===== src/rtl/oddr_bank.sv =====
// oddr_bank: multi-bit DDR output register bank with per-bit data inversion,
// per-bit reset value, three DDR clock-edge modes, clock enable, stretched
// synchronous reset and a registered tristate control.
module oddr_bank #(
  parameter int               WIDTH          = 1,
  parameter string            DDR_CLK_EDGE   = "SAME_EDGE",
  parameter int               SR_STRETCH     = 3,
  parameter logic [WIDTH-1:0] SRVAL          = '0,
  parameter logic             TSRVAL         = 1'b1,
  parameter logic             IS_C_INVERTED  = 1'b0,
  parameter logic [WIDTH-1:0] IS_D1_INVERTED = '0,
  parameter logic [WIDTH-1:0] IS_D2_INVERTED = '0
) (
  input  logic             C,
  input  logic             SR,
  input  logic             CE,
  input  logic [WIDTH-1:0] D1,
  input  logic [WIDTH-1:0] D2,
  input  logic             T,
  output logic [WIDTH-1:0] Q,
  output logic             TQ
);

  localparam bit MODE_OPP  = (DDR_CLK_EDGE == "OPPOSITE_EDGE");
  localparam bit MODE_SE   = (DDR_CLK_EDGE == "SAME_EDGE");
  localparam bit MODE_PIPE = (DDR_CLK_EDGE == "SAME_EDGE_PIPELINED");
  // History depth follows the stretch so the full 0..7 range is covered;
  // one dummy bit is kept when no stretch is requested.
  localparam int HW        = (SR_STRETCH > 0) ? SR_STRETCH : 1;

  if (!(MODE_OPP || MODE_SE || MODE_PIPE)) begin : g_bad_mode
    $error("oddr_bank: DDR_CLK_EDGE must be OPPOSITE_EDGE, SAME_EDGE or SAME_EDGE_PIPELINED");
  end
  if (SR_STRETCH < 0 || SR_STRETCH > 7) begin : g_bad_stretch
    $error("oddr_bank: SR_STRETCH out of range 0..7");
  end
  if (WIDTH < 1 || WIDTH > 64) begin : g_bad_width
    $error("oddr_bank: WIDTH out of range 1..64");
  end

  logic             w_C;
  logic [WIDTH-1:0] w_d1, w_d2;
  logic [HW-1:0]    r_hist, w_hist_nxt;
  logic             w_rst;
  logic             r_rst;   // rst as seen at the last posedge, used by the negedge path
  logic [WIDTH-1:0] r_qp;    // value driven in the high phase
  logic [WIDTH-1:0] r_qn;    // value driven in the low phase
  logic             r_tq;

  assign w_C  = C ^ IS_C_INVERTED;
  assign w_d1 = D1 ^ IS_D1_INVERTED;
  assign w_d2 = D2 ^ IS_D2_INVERTED;

  // SR history shift: bit k holds SR from k+1 posedges ago
  always_comb begin
    w_hist_nxt    = r_hist;
    w_hist_nxt[0] = SR;
    for (int i = 1; i < HW; i++) w_hist_nxt[i] = r_hist[i-1];
  end

  assign w_rst = SR | ((SR_STRETCH > 0) && (|r_hist));

  // Reset history and registered reset for the negedge path
  always_ff @(posedge w_C) begin
    r_hist <= w_hist_nxt;
    r_rst  <= w_rst;
  end

  if (MODE_OPP) begin : g_opp
    logic r_ce;  // CE sampled at posedge n gates D2 capture at negedge n

    // High-phase data and tristate capture
    always_ff @(posedge w_C) begin
      r_ce <= CE;
      if (w_rst) begin
        r_qp <= SRVAL;
        r_tq <= TSRVAL;
      end else if (CE) begin
        r_qp <= w_d1;
        r_tq <= T;
      end
    end

    // Low-phase data captured straight from D2 on the falling edge
    always_ff @(negedge w_C) begin
      if (r_rst)     r_qn <= SRVAL;
      else if (r_ce) r_qn <= w_d2;
    end
  end else if (MODE_SE) begin : g_se
    logic [WIDTH-1:0] r_ql;  // D2 held from posedge until the low phase

    // Both data words and tristate captured on the rising edge
    always_ff @(posedge w_C) begin
      if (w_rst) begin
        r_qp <= SRVAL;
        r_ql <= SRVAL;
        r_tq <= TSRVAL;
      end else if (CE) begin
        r_qp <= w_d1;
        r_ql <= w_d2;
        r_tq <= T;
      end
    end

    // Transfer held D2 to the low-phase output register
    always_ff @(negedge w_C) begin
      if (r_rst) r_qn <= SRVAL;
      else       r_qn <= r_ql;
    end
  end else if (MODE_PIPE) begin : g_pipe
    logic [WIDTH-1:0] r_s1, r_s2, r_ql;
    logic             r_st;

    // Input stage holds on CE low, output stage always advances so the
    // last captured pair repeats; reset clears both stages (pipe flush)
    always_ff @(posedge w_C) begin
      if (w_rst) begin
        r_s1 <= SRVAL;
        r_s2 <= SRVAL;
        r_st <= TSRVAL;
        r_qp <= SRVAL;
        r_ql <= SRVAL;
        r_tq <= TSRVAL;
      end else begin
        if (CE) begin
          r_s1 <= w_d1;
          r_s2 <= w_d2;
          r_st <= T;
        end
        r_qp <= r_s1;
        r_ql <= r_s2;
        r_tq <= r_st;
      end
    end

    // Transfer pipelined D2 to the low-phase output register
    always_ff @(negedge w_C) begin
      if (r_rst) r_qn <= SRVAL;
      else       r_qn <= r_ql;
    end
  end

  assign Q  = w_C ? r_qp : r_qn;
  assign TQ = r_tq;

endmodule

===== config.mk =====
export PLATFORM = ihp-sg13g2
export DESIGN_NAME = oddr_bank
export DESIGN_NICKNAME = d
export VERILOG_FILES = /design/src/rtl/oddr_bank.sv
export SDC_FILE = /design/constraint.sdc
export NUM_CORES = 1
export LEC_CHECK = 0
export BUFFER_PORTS_ARGS = -buffer_cell sg13g2_buf_1
export CAP_MARGIN = 20
export CORE_AREA = 18 18 81 84
export CTS_BUF_LIST = sg13g2_buf_8
export CTS_CLUSTER_DIAMETER = 80
export DETAILED_ROUTE_END_ITERATION = 7
export DIE_AREA = 0 0 99 102
export PLACE_DENSITY = 0.36
export SETUP_SLACK_MARGIN = 0.1
export SYNTH_ARGS = -nofsm -noshare
export SYNTH_HDL_FRONTEND = slang
export SYNTH_SLANG_ARGS = --single-unit
export TNS_END_PERCENT = 30

===== constraint.sdc =====
create_clock -name C -period 0.8 [get_ports C]
set_clock_uncertainty 0.05 [all_clocks]
set_input_delay 0.08 -clock C [delete_from_list [all_inputs] [get_ports C]]
set_output_delay 0.08 -clock C [all_outputs]
set_load 0.01 [all_outputs]

* Word level (Yosys, flattened, before mapping)
Index checks and enable logic that the tools add are counted.
Word-level totals: register bits 8, latch bits 0, bits in writable memories 0, ROM bits 0, output and inout bits 2, logic and storage cells 9, memories kept 0
Cells by class: add/subtract/negate cells 0, multiply operators 0, divide/modulo/power cells 0, magnitude comparators 0, eq/ne operators 0, shift operators 0, multiplexer cells 1, bitwise logic cells 1, reduce and logical (&&, ||, !) cells 1
Operators with widths (count):
- $reduce_or A3 Y1 | 1
- $mux W1 | 1
- $or A1 B1 Y1 | 1

* Depth between registers and ports, before layout
Gate-level depths: netlist of run 1.
word-level depth 2, depth in mapped cells 2, mapped depth without buffers 2

==> results.md, run 1 <==
* Worst skew pair latency at 0.18 ns
* Tap cells at 0
* Pins over their fanout limit at 0
* Final setup vio count at 1
* Ranking of synthesized cells by area: dfrbpq_1 75%, mux2_1 6.9%, a21oi_1 3.5%, nand2b_1 3.5%, nand2_1 2.8%
* Core Region at 4010 um2
* # Post-CTS Setup Buffers at 0
* Crit end category: output port
* Reg clk slew, reported paths at 0.02 ns
* WL Metal3 at 403 um
* Initial Util at 13.1%
* Die height at 102 um
* Global-route wire length before repair at 1260 um
* Drt total wl at 787 um
* Most frequent cell after synthesis: dfrbpq_1
* Synthesis-to-finish area growth at 53.3%
* Netlist Area Pre-Place at 524 um2
* Register area at 392 um2
* WL/cell at 17.9 um
* Data arrival, critical path at 0.98 ns
* Final hold violation count at 0
* Post-route ant nets at 0
* Gate Count Post-Synth at 21
* Layout net count at 51
* Min-delay worst type: in2reg
* Routability Congestion at 0.480
* Crit-path cells: mux2_1, buf_2
* Synth cell count leaders: 8 x dfrbpq_1, 2 x a21oi_1, 2 x mux2_1, 2 x nand2_1, 2 x nand2b_1
* Largest net degree at the start of global routing at 6
* Critical-path top delay cell: dfrbpq_1
* Slew margin rel. at 96.0%
* Setup ws final at -0.312 ns
* Share of cells above drive strength 1 at 18.2%
* Switching pwr at 179 uW
* Top delay family on crit path: flip-flops
* Pleak at 204 nW
* # diodes at 0
* WL Metal4 at 0 um
* Drt first pass iters at 2
* Metal2 WL at 384 um
* Post-synth top area share at 74.7%
* Die footprint at 10100 um2
* DRT iter0 DRCs at 12
* Dominant cell type by area after synthesis: dfrbpq_1
* Failing checks: setup timing
* Rows at 17
* Sw frac at 13.7%
* Multi-input logic area at 125 um2
* CP Launch Type: register
* # fillers at 293
* Internal at 1.12 mW
* DRC Markers at 0
* Buf/Inv on CP at 1
* Final slew viol count at 0
* Slew @ Worst Pin at 0.0996 ns
* # IOs at 8
* Routed vias at 186
* Die width at 99 um
* Crit-path max cell delay at 0.16 ns
* Clock share of power at 57.1%
* #FFs+latches synth at 8
* Power Total at 1.30 mW
* GR Util All Layers at 1.52%
* CP max FO at 1
* Power per cell area at 1620 nW/um2
* IO buf count at 7
* Seq/Total Area, Yosys at 74.7%
* Max IR drop VDD at 10.1 mV
* Max capacitance violation total at 0
* Final HPWL DP at 588 um
* Initial antenna violation count at 0
* Outcome: finished with violations
* Routed vias/inst at 4.23
* Ys flop type: dfrbpq_1
* Fin Hold WS at 0.0173 ns
* Critical Path RT at 0.67 ns
* Vias in the first global route at 210
* Share of power burned in registers at 41.2%
* Netlist cell types at 10
* Synth Area per Inst at 25.0 um2
* WS Path Type: reg2out
* Synth warnings at 1
* Total gr overflow at 0
* Comb pwr share at 1.7%
* CTS tree: built
* Pre-CTS WS at -0.0651 ns
* RSZ-0062 raised after global routing: yes
[layer usage]
| metal | part of all wire [%] | track usage, % | vias up |
|---|---|---|---|
| Metal5 | 0 | 0 | - |
| Metal4 | 0 | 0 | 0 |
| Metal3 | 51 | 3.08 | 0 |
| Metal2 | 49 | 2.96 | 70 |
| Metal1 | - | - | 116 |
[path summary, 6_finish.rpt]
check | from | slack, ns | cells after the start | endpoint
setup / recovery | r_qn | -0.31 | 2 | Q
hold reg to reg | r_hist[1] | 0.15 | 0 | r_hist[2]
hold / removal | D1 | 0.02 | 3 | r_qp
setup reg to reg | g_se.r_ql | 0.02 | 1 | r_qn
[timing repair]
item	4_1_cts	5_1_grt
endpoints found under the setup margin	3	5
endpoints found under the hold margin	1	0
pin swaps	2	2
hold buffers	1	0
resized for setup	1	1
[placed cells by master, fill, tap and decap left out, drive strengths merged]
cell / n
buf: 14
dfrbpq: 8
tiehi: 8
mux2: 2
inv: 2
nand2: 2
nand2b: 2
a21oi: 2
nor2b: 1
or4: 1
or2: 1
dlygate4sd3: 1
[registers in the layout (all words and copies together) (netlist names)]
name and cells:
r_qn 1, r_qp 1, g_se.r_ql 1, TQ 1
r_rst 1, r_hist 3
[logic make-up after synthesis]
logic type	after synthesis	share of synthesized area (%)
AO/OA/AOI/OAI	2	3.46
buffers and inverters	1	1.04
flip-flops	8	74.7
multiplexers	2	6.92
other	1	1.38
AND/OR/NAND/NOR	7	12.5
[cell type report]
class / count / area share, %
multi-input combinational: 11 / 15.6
clock inverter: 2 / 1.35
timing repair buffer: 8 / 8.35
clock buffer: 7 / 18.7
tie: 8 / 7.22
sequential: 8 / 48.8
[power groups by stage]
stage	registers (mW)	logic (mW)	clock network [mW]
finish	0.537	0.0225	0.744
CTS	0.537	0.0220	0.757
floorplan	0.540	0.0104	0.0306
global placement	0.540	0.0189	0.0310
detailed placement	0.540	0.0192	0.0310
global route	0.537	0.0250	0.796
[stage by stage]
stage	cells	utilization [%]	instance area [um2]	TNS [ns]
final	44	20.0	804	-0.312
after global routing	44	20.0	804	-0.347
after CTS	44	19.9	798	-0.322
after detailed placement	36	15.8	633	-0.0955
after global placement	36	15.8	633	-0.0839
after floorplan	28	-	575	-0.0176
Power figures use the tool's default switching activity.
==> run 2: changes to the inputs <==
PLACE_DENSITY = 0.35   (was 0.36)
TNS_END_PERCENT = 10   (was 30)
clock period = 1.1 ns   (was 0.8 ns; I/O delays follow)
==> results.md, run 2 (synthesis gave the netlist of run 1 again) <==
* Drt total wl at 795 um
* Drt first pass iters at 2
* Slew margin rel. at 96.0%
* # IOs at 8
* Global-route wire length before repair at 1310 um
* Slew @ Worst Pin at 0.100 ns
* Final setup vio count at 1
* Die footprint at 10100 um2
* Sw frac at 13.8%
* Die width at 99 um
* Pleak at 203 nW
* Die height at 102 um
* Synthesis-to-finish area growth at 50.9%
* Reg clk slew, reported paths at 0.02 ns
* Max IR drop VDD at 2.31 mV
* DRT iter0 DRCs at 17
* Crit end category: output port
* CTS tree: built
* Internal at 817 uW
* CP Launch Type: register
* Top reg by flops: r_hist
* HP Start: D1
* Routed vias/inst at 4.35
* Pins over their fanout limit at 0
* Largest net degree at the start of global routing at 6
* Core Region at 4010 um2
* Placed cell areas at 626 um2
* Final HPWL DP at 577 um
* Critical path origin: r_qn
* DRC Markers at 0
* Final design utilization at 19.7%
* Worst r2r src: g_se.r_ql
* Outcome: finished with violations
* RSZ-0062 raised after global routing: yes
* Share of power burned in registers at 41.1%
* IO buf count at 7
* Routability Congestion at 0.440
* Total gr overflow at 0
* Setup ws final at -0.200 ns
* Power Total at 949 uW
* CP max FO at 1
* Final slew viol count at 0
* Tap cells at 0
* Worst skew pair latency at 0.18 ns
* # fillers at 295
* Post-route ant nets at 0
* Fin Hold WS at 0.0450 ns
* Post-Layout Inst Area at 791 um2
* # diodes at 0
* Rows at 17
* Layout net count at 50
* Max capacitance violation total at 0
* Power per cell area at 1200 nW/um2
* Share of cells above drive strength 1 at 16.3%
* Min-delay worst type: in2reg
* Data arrival, critical path at 1.14 ns
* Routed vias at 187
* Clock share of power at 57.2%
* Critical Path RT at 0.94 ns
* Vias in the first global route at 208
* Initial Util at 13.1%
* Switching pwr at 131 uW
* GR Util All Layers at 1.55%
* Initial antenna violation count at 0
* WS Path Type: reg2out
* Max reg flops at 3
* Commonest non-fill, non-tap cells in the layout: 8 x dfrbpq_1, 8 x tiehi, 6 x buf_8, 6 x buf_1
* Comb pwr share at 1.7%
* WL/cell at 18.5 um
* Failing checks: setup timing
* Final hold violation count at 0
[run 2: cell count changes in the layout (fill, tap and decap cells not counted), sizes merged]
| cell | before | now |
|---|---|---|
| buf | 14 | 13 |
[run 2: layout make-up]
| cell class | count | area (um2) | area share (%) |
|---|---|---|---|
| Clock buffer | 7 | 151 | 19.0 |
| Clock inverter | 2 | 10.9 | 1.38 |
| Timing Repair Buffer | 7 | 59.9 | 7.57 |
| Tie cell | 8 | 58.1 | 7.34 |
| Sequential cell | 8 | 392 | 49.5 |
| Multi-Input combinational cell | 11 | 120 | 15.1 |
[run 2: critical path, cell delays in order (launching register included)]
cell and delay, ns:
dfrbpq_1 0.17, mux2_1 0.11, buf_2 0.08
[run 2: metrics by stage]
step                      setup WS (ns)  std cells  setup TNS (ns)
after global placement           0.0557         35               0
after detailed placement         0.0521         35               0
after global routing             -0.241         43          -0.241
after floorplan                   0.113         28               0
final                            -0.200         43          -0.200
after CTS                        -0.213         43          -0.213
[run 2: routing by layer]
metal	wire length [um]	GRT usage, %	vias to the layer above
Metal2	473	3.57	77
Metal3	322	2.71	0
Metal5	0	0	-
Metal1	-	-	110
Metal4	0	0	0
[run 2: worst paths after layout]
| kind | to | slack, ns | depth (start not counted) |
|---|---|---|---|
| worst max-delay path | Q | -0.20 | 2 |
| worst min-delay path | r_qp | 0.04 | 3 |
| worst max register to register | r_qn | 0.16 | 1 |
| worst min register to register | r_hist[2] | 0.15 | 0 |
[run 2: timing repair]
item / in CTS / in global routing
setup buffers: 0 / 0
resized for setup: 1 / 0
endpoints found under the hold margin: 1 / 0
endpoints found under the setup margin: 1 / 1
gates cloned: 0 / 0
hold buffers: 1 / 0
[run 2: power groups by stage]
stage / clock (mW) / sequential, mW / combinational, mW
CTS: 0.554 / 0.390 / 0.0160
global route: 0.581 / 0.390 / 0.0183
floorplan: 0.0222 / 0.392 / 0.00754
detailed placement: 0.0225 / 0.393 / 0.0139
global placement: 0.0225 / 0.393 / 0.0138
finish: 0.542 / 0.390 / 0.0161
==> run 3: changes to the inputs <==
RECOVER_POWER = 100   (was unset)
clock period = 1.7 ns   (was 1.1 ns; I/O delays follow)
==> results.md, run 3 (synthesis gave the netlist of run 1 again) <==
* Outcome: finished clean
* Sw frac at 13.6%
* Die width at 99 um
* CP Launch Type: register
* Routability Congestion at 0.440
* DRT iter0 DRCs at 7
* WL Metal3 at 312 um
* Layout net count at 49
* Max capacitance violation total at 0
* Power per cell area at 790 nW/um2
* Drt first pass iters at 3
* Post-CTS Hold Buffers at 0
* Final HPWL DP at 582 um
* Worst skew pair latency at 0.18 ns
* # IOs at 8
* Metal2 WL at 430 um
* Reg2Reg Setup Slack at 0.46 ns
* Synthesis-to-finish area growth at 47.4%
* IO buf count at 7
* Routed vias/inst at 4.24
* Core Region at 4010 um2
* CP max FO at 1
* GR Util All Layers at 1.43%
* Internal at 527 uW
* CTS tree: built
* Slew margin rel. at 96.0%
* Rows at 17
* Reg clk slew, reported paths at 0.02 ns
* WL/cell at 17.7 um
* Die footprint at 10100 um2
* Max reg flops at 3
* Top reg by flops: r_hist
* Initial Util at 13.1%
* Pleak at 205 nW
* Routed vias at 178
* Total gr overflow at 0
* Critical-path top delay cell: dfrbpq_1
* Setup ws final at 0.0478 ns
* Largest net degree at the start of global routing at 6
* Comb pwr share at 1.5%
* Tap cells at 0
* Final hold violation count at 0
* Final setup vio count at 0
* # Post-CTS Setup Buffers at 0
* RSZ-0062 raised after global routing: yes
* Max IR drop VDD at 2.10 mV
* DRC Markers at 0
* Commonest non-fill, non-tap cells in the layout: 8 x dfrbpq_1, 8 x tiehi, 7 x buf_1
* Pre-CTS WS at 0.292 ns
* Post-route ant nets at 0
* # diodes at 0
* Non-Filler Instances at 42
* Final slew viol count at 0
* Share of cells above drive strength 1 at 14.3%
* Min-delay worst type: in2reg
* Critical Path RT at 1.48 ns
* Global-route wire length before repair at 1200 um
* # fillers at 294
* WS Path Type: reg2out
* DP Cell Count at 35
* Die height at 102 um
* Pins over their fanout limit at 0
* WL Metal4 at 0 um
* Switching pwr at 82.9 uW
* Slew @ Worst Pin at 0.101 ns
* Crit end category: output port
* Initial antenna violation count at 0
* Crit-path cells: mux2_1, buf_1
* Data arrival, critical path at 1.43 ns
* Drt total wl at 742 um
* Share of power burned in registers at 41.4%
* Crit-path max cell delay at 0.16 ns
* Clock share of power at 57.2%
* Vias in the first global route at 180
* Setup_tns at 0 ns
run 3: changes by cell type in the layout (fill, tap and decap cells not counted):
| cell | previous run | this run |
|---|---|---|
| dlygate4sd3_1 | 1 | 0 |
| buf_1 | 6 | 7 |
| buf_2 | 1 | 0 |
run 3: critical path, delay by kind of cell (launching register included):
family / cells / cell delay [ns]
multiplexers: 1 / 0.10
buffers and inverters: 1 / 0.09
flip-flops: 1 / 0.16
run 3: per-layer routing:
layer,GRT usage [%],part of all wire [%],vias to the layer above
Metal5,0,0,-
Metal4,0,0,0
Metal3,2.56,42,0
Metal2,3.20,58,69
Metal1,-,-,109
run 3: power by group through the flow:
stage	registers (mW)	clock network [mW]	logic, mW
final	0.253	0.349	0.00897
after CTS	0.253	0.356	0.00900
after detailed placement	0.254	0.0146	0.00902
after floorplan	0.254	0.0144	0.00488
after global placement	0.254	0.0146	0.00895
after global routing	0.253	0.374	0.0101
run 3: per-stage QoR:
stage / utilization, % / power, mW / hold slack, ns / instance area [um2]
6_report: 19.3 / 0.610 / 0.0336 / 773
5_1_grt: 19.3 / 0.637 / 0.0417 / 773
4_1_cts: 19.3 / 0.617 / 0.0317 / 775
3_5_place_dp: 15.6 / 0.278 / 0.146 / 626
3_3_place_gp: 15.6 / 0.278 / 0.145 / 626
2_1_floorplan: - / 0.273 / 0.142 / 575
run 3: cell type report:
type,count,area [um2],share of cell area (%)
Tie cell,8,58.1,7.51
Sequential cell,8,392,50.7
Clock inverter,2,10.9,1.41
Multi-Input combinational cell,11,120,15.5
Clock buffer,7,149,19.2
Timing Repair Buffer,6,43.5,5.63
run 3: path summary, 6_finish.rpt:
path,startpoint,end,cells past startpoint
max,r_qn,Q,2
min,SR,r_hist[0],1
max reg2reg,g_se.r_ql,r_qn,1
min reg2reg,r_hist[1],r_hist[2],0
run 3: repair_timing:
item | in CTS | in global routing
endpoints found under the setup margin | 1 | 1
resized for setup | 1 | 0
pin swaps | 0 | 0
